$ cat src/rtl/pong_pkg.sv
// pong_pkg: shared side indices, FSM states and paddle limit helper.
package pong_pkg;
  localparam int TOP = 3;
  localparam int BOT = 2;
  localparam int LEFT = 1;
  localparam int RIGHT = 0;
  typedef enum logic [1:0] {IDLE, TRACK, SETTLED} state_t;
  typedef struct packed {
    int pmax;
    int pctr;
  } paddle_lim_t;
  function automatic paddle_lim_t paddle_lim(input int width, input int pad_len);
    paddle_lim_t l;
    l.pmax = width - 1 - pad_len;
    l.pctr = (width - pad_len) / 2;
    return l;
  endfunction
endpackage

$ cat src/rtl/pong_paddle_axis.sv
// pong_paddle_axis: one paddle's target clamp, stepped motion and hit/miss compare.
import pong_pkg::*;
module pong_paddle_axis #(
  parameter int WIDTH = 16,
  parameter int BW = 4,
  parameter int PAD_LEN = 3,
  parameter int STEP = 1
) (
  input  logic          clk,
  input  logic          rst,
  input  logic [BW-1:0] c,
  input  logic          on_edge,
  input  logic          load,
  input  logic          en,
  input  logic          move,
  output logic [BW-1:0] p,
  output logic          hit,
  output logic          miss,
  output logic          at,
  output logic          done,
  output logic          chg
);
  localparam paddle_lim_t LIM = paddle_lim(WIDTH, PAD_LEN);
  localparam logic [BW:0] PMAX = (BW+1)'(LIM.pmax);
  localparam logic [BW-1:0] PCTR = BW'(LIM.pctr);
  localparam logic [BW:0] HALF = (BW+1)'(PAD_LEN / 2);
  localparam logic [BW:0] LOW = (BW+1)'(1 + PAD_LEN / 2);
  localparam logic [BW:0] SPAN = (BW+1)'(PAD_LEN - 1);
  localparam logic [BW-1:0] STP = BW'(STEP);
  logic [BW-1:0] t, tc, t_nxt, p_nxt, d, st;
  logic [BW:0] tw;
  logic in_rng;
  always_comb begin
    tw = {1'b0, c} - HALF;
    tc = ({1'b0, c} < LOW) ? BW'(1) : (tw > PMAX) ? PMAX[BW-1:0] : tw[BW-1:0];
    t_nxt = load ? tc : t;
    d = (t > p) ? t - p : p - t;
    st = (d > STP) ? STP : d;
    p_nxt = !(move && en) ? p : (t > p) ? p + st : p - st;
    in_rng = (c >= p) && ({1'b0, c} <= {1'b0, p} + SPAN);
  end
  assign at = !en || (p == t);
  assign done = !en || (p_nxt == t_nxt);
  assign chg = en && (tc != t);
  // hit/miss judge against the plate held before this edge's move
  always_ff @(posedge clk) begin
    if (rst) begin
      p <= PCTR;
      t <= PCTR;
      hit <= 1'b0;
      miss <= 1'b0;
    end else begin
      p <= p_nxt;
      if (load) t <= tc;
      hit <= load && en && on_edge && in_rng;
      miss <= load && en && on_edge && !in_rng;
    end
  end
endmodule

$ cat src/rtl/pong_paddle_tracker.sv
// pong_paddle_tracker: four ball-tracking paddles with hit/miss flags and settle FSM.
import pong_pkg::*;
module pong_paddle_tracker #(
  parameter int WIDTH = 16,
  parameter int BIT_OF_WIDTH = 4,
  parameter int PAD_LEN = 3,
  parameter int STEP = 1
) (
  input  logic                      clk,
  input  logic                      rst,
  input  logic [2*BIT_OF_WIDTH-1:0] pos,
  input  logic                      ball_valid,
  input  logic [3:0]                en,
  input  logic                      freeze,
  output logic [4*BIT_OF_WIDTH-1:0] plate,
  output logic [3:0]                hit,
  output logic [3:0]                miss,
  output logic                      settled,
  output logic                      bad_pos
);
  localparam int BW = BIT_OF_WIDTH;
  localparam logic [BW-1:0] EHI = BW'(WIDTH - 2);
  localparam logic [BW-1:0] WLIM = BW'(WIDTH - 1);
  state_t state;
  logic [BW-1:0] x, y;
  logic [3:0] on_edge, at, done, chg;
  logic bad, load, move;
  assign x = pos[2*BW-1:BW];
  assign y = pos[BW-1:0];
  assign bad = (x == '0) || (x >= WLIM) || (y == '0) || (y >= WLIM);
  assign load = ball_valid && !bad;
  assign move = (state == TRACK) && !freeze;
  assign on_edge = {y == BW'(1), y == EHI, x == BW'(1), x == EHI};
  assign settled = (state == SETTLED) && (&at);
  for (genvar i = 0; i < 4; i++) begin : g_axis
    pong_paddle_axis #(.WIDTH(WIDTH), .BW(BW), .PAD_LEN(PAD_LEN), .STEP(STEP)) u_axis (
      .clk(clk), .rst(rst), .c(i >= 2 ? x : y), .on_edge(on_edge[i]), .load(load),
      .en(en[i]), .move(move), .p(plate[i*BW +: BW]), .hit(hit[i]), .miss(miss[i]),
      .at(at[i]), .done(done[i]), .chg(chg[i])
    );
  end
  always_ff @(posedge clk) begin
    if (rst) begin
      state <= IDLE;
      bad_pos <= 1'b0;
    end else begin
      bad_pos <= ball_valid && bad;
      case (state)
        IDLE: state <= load ? TRACK : IDLE;
        TRACK: state <= (!freeze && (&done)) ? SETTLED : TRACK;
        SETTLED: state <= ((load && |chg) || !(&at)) ? TRACK : SETTLED;
        default: state <= IDLE;
      endcase
    end
  end
endmodule

$ cat config.mk
export PLATFORM = asap7
export DESIGN_NAME = pong_paddle_tracker
export DESIGN_NICKNAME = d
export VERILOG_FILES = /design/src/rtl/pong_pkg.sv /design/src/rtl/pong_paddle_axis.sv /design/src/rtl/pong_paddle_tracker.sv
export SDC_FILE = /design/constraint.sdc
export NUM_CORES = 1
export LEC_CHECK = 0
export ABC_AREA = 1
export BUFFER_PORTS_ARGS = -buffer_cell BUFx2_ASAP7_75t_R
export CAP_MARGIN = 25
export CORE_UTILIZATION = 44
export CORNER = BC
export CTS_CLUSTER_DIAMETER = 30
export DETAILED_ROUTE_END_ITERATION = 10
export GPL_ROUTABILITY_DRIVEN = 0
export SYNTH_ARGS = -nofsm -noshare
export SYNTH_HDL_FRONTEND = slang
export SYNTH_SLANG_ARGS = --single-unit
$ cat constraint.sdc
# times in ps, capacitances in fF
create_clock -name clk -period 500 [get_ports clk]
set_clock_uncertainty 5 [all_clocks]
set_input_delay 25 -clock clk [delete_from_list [all_inputs] [get_ports clk]]
set_output_delay 25 -clock clk [all_outputs]
set_load 0.5 [all_outputs]
==> run_results.csv, run 1 <==
group,metric,value,unit
synthesis,ys_warn_count,1,
critical_path,cp_num_buf_inv,1,
timing,rsz0062_at_grt,"no",
drt,drtIter0Drc,90,
synthesis,synthCells,618,
global_routing,grt_pass1_vias,4566,
cts,post_cts.repair.setup_buffers,0,
global_routing,grt_max_degree,28,
drt,drtAntennaViolNets,0,
cts,cts_buffers,5,
power_and_ir_drop,power_density,6980,mW/mm²
timing,worst_slew_pin_slew,197,ps
placed_design,io_buffer_count,41,
critical_path,worstPathCellList,"INVx2 > NAND2x1 > NAND2x1 > NOR2x1 > NAND2x2 > NAND2x2 > FAx1 > FAx1 > NOR2x1 > AO21x1 > NAND3x1 > NAND2x1 > NAND3x1 > OAI21x1 > NAND2x1 > NOR2x1 > NAND2x1 > OAI21x1 > AOI21x1",
timing,fmax,2580,MHz
critical_path,crit_path_end_kind,"flop",
synthesis,ys_ff_latch,43,
drt,vias,4793,
drt,drtPass1Iterations,4,
timing,setup_viol,0,
placed_design,dpl.hpwl,1.13,mm
timing,final-hold-violation-count,0,
timing,slew_viol_final,0,
cts,clk_pin_slew,21,ps
cells_and_area,final_util,46.9,%
cts,cts_hold_buf,0,
worst_hold_path,hp-class,"input port to flop",
critical_path,required,531,ps
critical_path,critPathLaunchType,"flop",
floorplan,die_h,14.5,µm
cells_and_area,final_cell_mix,"INVx1, NAND2x1, NOR2x1",
power_and_ir_drop,switching_share,43.6,%
drt,drc,0,
floorplan,start_util,44.7,%
critical_path,arrival,418,ps
flow_run,maxCapViolations,0,
cts,cts_htree_levels,2,
synthesis,synth_nets,638,
cts,cts_buffer_depth,2,
placed_design,placed_area,71.7,µm²
floorplan,dieArea,212,µm²
floorplan,die_w,14.5,µm
global_routing,grt_pass1_wl,2.18,mm
floorplan,core,155,µm²
cells_and_area,nNetsFinal,653,
drt,routedLengthm2,562,µm
power_and_ir_drop,p_comb_share,52.5,%
critical_path,crit_top_cell,"NAND2x1",
cts,clock_sinks,43,
drt,dr_wl_m3,698,µm
drt,wl,1.38,mm
power_and_ir_drop,max-vdd-ir-drop,0.00158,V
critical_path,cp_slowest_cell,"FAx1",
timing,finalCriticalPeriod,387,ps
critical_path,path_class,"flop to flop",
drt,viasPerCell,6.60,
timing,finalCritPeriodShare,77.4,%
critical_path,cpLargestDelayFamily,"simple AND/OR/NAND/NOR gates",
cts,cts_tree,"built",
cells_and_area,syn2layout_area_growth,4.95,%
power_and_ir_drop,p_seq_share,29.7,%
timing,setup_tns,0,ps
synthesis,syn_area,69.2,µm²
synthesis,async_flop_share,0,%
timing,slew_headroom,38.6,%
cts,ctsResizeCount,0,
cells_and_area,drive_gt1_share,28.7,%
power_and_ir_drop,power,0.507,mW
synthesis,synth-main-ff-cell,"DFFHQNx1",
power_and_ir_drop,p_sw,0.221,mW
synthesis,synth.distinct_cells,39,
cts,clock_latency,45,ps
cells_and_area,num_antenna_cells,0,
global_routing,grt_overflow,0,
drt,dr_wl_m4,74,µm
drt,dr.max_layer_used,"M6",
synthesis,synth.avg_cell_area,0.112,µm²
floorplan,io_pins,42,
critical_path,cp_max_fo,7,
critical_path,cpPeakStageDelay,56,ps
power_and_ir_drop,p_clk_share,17.9,%
floorplan,rows,46,
power_and_ir_drop,p_leak,47.4,nW
power_and_ir_drop,internal_power,0.286,mW
cells_and_area,layout_commonest_cell,"INVx1",
synthesis,ys_seq_area_share,18.1,%
cts,cts_root_buf,"BUFx4",
status,outcome,"finished clean",
global_routing,track_usage,8.11,%
drt,wire_per_inst,1.90,µm
cells_and_area,fin_area,72.7,µm²
power by group through the flow:
stage,combinational (mW),clock (mW),sequential (mW)
6_report,0.266,0.0906,0.150
5_1_grt,0.278,0.0970,0.151
4_1_cts,0.267,0.0919,0.151
3_5_place_dp,0.267,0,0.156
3_3_place_gp,0.264,0,0.156
2_1_floorplan,0.251,0,0.150
registers in the layout, indices dropped and copies added, names as in the netlist:
signal	flops
g_axis.u_axis.p	16
bad_pos	1
g_axis.u_axis.hit	4
state	2
g_axis.u_axis.t	16
g_axis.u_axis.miss	4
worst paths after layout:
path | startpoint | endpoint | slack (ps) | cells after the start
worst max register to register | g_axis[1].u_axis.p[1] | state[0] | 113 | 19
worst max-delay path | g_axis[1].u_axis.p[1] | state[0] | 113 | 19
worst min-delay path | en[3] | state[1] | 2 | 4
worst min register to register | state[0] | state[0] | 51 | 3
tightest hold or removal path: stages:
cell     delay (ps)
BUFx2            16
OAI21x1           7
NAND3x1           9
AOI21x1           7
routing by layer:
metal / vias to the layer above / GRT usage, %
M2: 2625 / 18.5
M3: 178 / 16.8
M5: 3 / 2.06
M7: - / 0
M4: 34 / 1.73
M1: 1953 / -
M6: 0 / 0
kinds of logic (layout without fill, tap and decap cells):
kind of cell	count (synthesis)	in the layout	share of synthesized area (%)
buf+inv	142	158	11.9
compound gates	137	137	21.8
simple gates	242	242	35.6
flops	43	43	18.1
fa+ha+maj	8	8	1.94
xor+xnor	46	46	10.7
metrics by stage:
step                hold WS [ps]  std cells  setup WS (ps)
floorplan                   29.0        618            136
global placement            48.5        718            123
detailed placement          50.3        718            115
CTS                         1.31        726            114
global route               0.780        726           96.6
finish                      2.06        726            113
cell usage after synthesis, types with 2 or more instances:
| library cell | instances | share of area [%] |
|---|---|---|
| AND2x2 | 23 | 2.9 |
| OR5x1 | 6 | 1.0 |
| OR2x2 | 4 | 0.51 |
| INVx3 | 2 | 0.21 |
| XNOR2x1 | 2 | 0.51 |
| NAND2x1 | 80 | 10 |
| BUFx2 | 15 | 1.6 |
| OA211x2 | 4 | 0.67 |
| INVx1 | 90 | 5.7 |
| BUFx3 | 11 | 1.4 |
| XOR2x2 | 32 | 7.4 |
| FAx1 | 4 | 1.2 |
| AOI21x1 | 40 | 6.7 |
| AO21x2 | 3 | 0.44 |
| NOR3x1 | 11 | 2.5 |
| AO21x1 | 30 | 3.8 |
| MAJx2 | 4 | 0.76 |
| OA21x2 | 13 | 1.9 |
| NOR2x1 | 61 | 7.7 |
| NAND2x2 | 10 | 2.1 |
| AND3x1 | 13 | 1.6 |
| XNOR2x2 | 11 | 2.5 |
| DFFHQNx1 | 43 | 18 |
| INVx2 | 17 | 1.4 |
| OR3x1 | 2 | 0.25 |
| NAND3x1 | 17 | 3.9 |
| OAI22x1 | 3 | 0.63 |
| OAI21x1 | 41 | 6.9 |
| OR4x1 | 4 | 0.59 |
| NOR2x2 | 9 | 1.9 |
| BUFx6f | 5 | 1.1 |
layout make-up:
cell class	count	area (µm²)
Fill cell	867	82.3
Multi-Input combinational cell	433	48.5
Sequential cell	43	12.5
Inverter	109	5.07
Timing Repair Buffer	41	2.99
Tap cell	92	2.68
Clock buffer	6	0.744
Clock inverter	2	0.175
Power figures use the tool's default switching activity.
==> inputs of run 2 (changes only) <==
--- a/config.mk
+++ b/config.mk
@@ -13,6 +13,7 @@
 export CTS_CLUSTER_DIAMETER = 30
 export DETAILED_ROUTE_END_ITERATION = 10
 export GPL_ROUTABILITY_DRIVEN = 0
+export PLACE_DENSITY = 0.66
 export SYNTH_ARGS = -nofsm -noshare
 export SYNTH_HDL_FRONTEND = slang
 export SYNTH_SLANG_ARGS = --single-unit
==> constraint.sdc (replaced) <==
# times in ps, capacitances in fF
create_clock -name clk -period 330 [get_ports clk]
set_clock_uncertainty 5 [all_clocks]
set_input_delay 16.5 -clock clk [delete_from_list [all_inputs] [get_ports clk]]
set_output_delay 16.5 -clock clk [all_outputs]
set_load 0.5 [all_outputs]
==> run_results.csv, run 2 (synthesis results as in run 1) <==
group,metric,value,unit
power_and_ir_drop,power,0.882,mW
cts,clock_latency,44,ps
cts,clk_pin_slew,20,ps
cells_and_area,top_regs,"g_axis.u_axis.p (16), g_axis.u_axis.t (16)",
drt,dr_wl_m3,726,µm
timing,worst_slew_pin_slew,128,ps
timing,finalCriticalPeriod,332,ps
drt,wl,1.40,mm
flow_run,maxCapViolations,0,
critical_path,cp_slowest_cell,"FAx1",
placed_design,dpl.hpwl,1.19,mm
critical_path,cpLargestDelayFamily,"simple AND/OR/NAND/NOR gates",
floorplan,rows,46,
cells_and_area,seqCellArea,12.6,µm²
cells_and_area,num_antenna_cells,0,
cts,clock_sinks,43,
status,outcome,"complete, but fails checks",
power_and_ir_drop,p_seq_share,25.3,%
power_and_ir_drop,internal_power,0.540,mW
timing,final-hold-violation-count,0,
global_routing,track_usage,8.22,%
cells_and_area,nNetsFinal,708,
drt,drc,0,
cells_and_area,final_cell_mix,"INVx1, NAND2x1, NOR2x1",
cells_and_area,fillers,819,
drt,dr_wl_m4,81,µm
critical_path,cp_num_buf_inv,1,
drt,vias,5011,
timing,fmax,3010,MHz
status,violations,"setup timing",
timing,setup_ws,-2.31,ps
critical_path,crit_top_cell,"NAND2x1",
power_and_ir_drop,p_comb_share,50.9,%
floorplan,core,155,µm²
cells_and_area,layout_commonest_cell,"INVx1",
cells_and_area,multi_input_area,48.6,µm²
critical_path,arrival,363,ps
power_and_ir_drop,power_density,11200,mW/mm²
drt,dr.max_layer_used,"M5",
cts,cts_root_buf,"BUFx4",
placed_design,io_buffer_count,41,
timing,setup_tns,-2.31,ps
drt,drtAntennaViolNets,0,
critical_path,ff2ff_setup_slack,-2,ps
timing,rsz0062_at_grt,"yes",
timing,slew_headroom,60.0,%
cts,cts_buffer_depth,2,
cells_and_area,final_cells,781,
critical_path,worstPathCellList,"XNOR2x2 > NAND2x1 > INVx1 > NAND2x2 > NAND2x2 > FAx1 > FAx1 > NOR2x1 > AO21x2 > NAND3x1 > NAND2x1 > NAND3x1 > OAI21x1 > NAND2x1 > NOR2x1 > NAND2x1 > OAI21x1 > AOI21x1",
cts,cts_buffers,5,
timing,finalCritPeriodShare,101,%
placed_design,place_ws,-8.79,ps
critical_path,required,360,ps
power_and_ir_drop,switching_share,38.8,%
drt,wire_per_inst,1.79,µm
floorplan,start_util,44.7,%
global_routing,grt_pass1_vias,4832,
floorplan,dieArea,212,µm²
floorplan,die_w,14.5,µm
drt,viasPerCell,6.42,
drt,drtIter0Drc,113,
critical_path,cp_max_fo,3,
power_and_ir_drop,max-vdd-ir-drop,0.00347,V
power_and_ir_drop,p_sw,0.342,mW
worst_hold_path,hp-class,"input port to flop",
cts,cts_htree_levels,2,
critical_path,cpPeakStageDelay,45,ps
timing,slew_viol_final,0,
drt,routedLengthm2,562,µm
drt,drtPass1Iterations,4,
global_routing,grt_pass1_wl,2.26,mm
floorplan,io_pins,42,
cts,cts_tree,"built",
critical_path,critPathLaunchType,"flop",
critical_path,path_class,"flop to flop",
cells_and_area,drive_gt1_share,35.3,%
power_and_ir_drop,p_leak,54.5,nW
power_and_ir_drop,p_clk_share,23.9,%
timing,setup_viol,1,
placed_design,placed_area,76.4,µm²
placed_design,dp.cells,767,
cells_and_area,syn2layout_area_growth,13.5,%
global_routing,grt_max_degree,19,
floorplan,die_h,14.5,µm
global_routing,grt_overflow,0,
cells_and_area,fin_area,78.6,µm²
critical_path,crit_path_end_kind,"flop",
[run 2: what timing repair did]
action | 4_1_cts | 5_1_grt
hold buffers | 3 | 0
gates cloned | 0 | 0
endpoints found under the hold margin | 6 | 0
endpoints found under the setup margin | 2 | 2
pin swaps | 5 | 4
setup buffers | 1 | 2
gates resized for setup | 0 | 2
[run 2: power groups by stage]
stage	logic, mW	clock network, mW	registers [mW]
after floorplan	0.381	0	0.228
after global placement	0.437	0	0.230
final	0.449	0.210	0.223
after global routing	0.468	0.217	0.223
after CTS	0.446	0.212	0.223
after detailed placement	0.443	0	0.231
[run 2: layout make-up]
cell class / instances / share of cell area (%)
multi-input combinational: 433 / 61.9
sequential: 43 / 16.0
timing repair buffer: 96 / 10.2
inverter: 109 / 6.48
tap: 92 / 3.41
clock buffer: 8 / 2.06
[run 2: worst register-to-register path, stage delays in order, from the launching register on]
cell	delay (ps)
DFFHQNx1	43
XNOR2x2	29
NAND2x1	12
INVx1	11
NAND2x2	16
NAND2x2	10
FAx1	23
FAx1	45
NOR2x1	11
AO21x2	22
NAND3x1	11
NAND2x1	10
NAND3x1	11
OAI21x1	9
NAND2x1	16
NOR2x1	11
NAND2x1	13
OAI21x1	9
AOI21x1	9
[run 2: final timing paths]
kind                    startpoint                     to  cells after the start
min reg2reg               state[0]               state[0]                      3
max reg2reg  g_axis[1].u_axis.t[3]               state[0]                     18
min                         pos[4]  g_axis[0].u_axis.miss                      3
max          g_axis[1].u_axis.t[3]               state[0]                     18
[run 2: layer usage]
metal  vias to the layer above  global-route usage (%)
M1                        2061                       -
M2                        2719                    19.2
M3                         198                    17.5
M4                          33                    1.48
M5                           0                    1.35
M6                           0                       0
M7                           -                       0
[run 2: through the flow]
stage	hold slack (ps)	util, %
2_1_floorplan	20.5	-
4_1_cts	3.17	50.6
5_1_grt	3.91	50.7
3_5_place_dp	43.5	49.3
3_3_place_gp	41.9	49.3
6_report	4.00	50.7
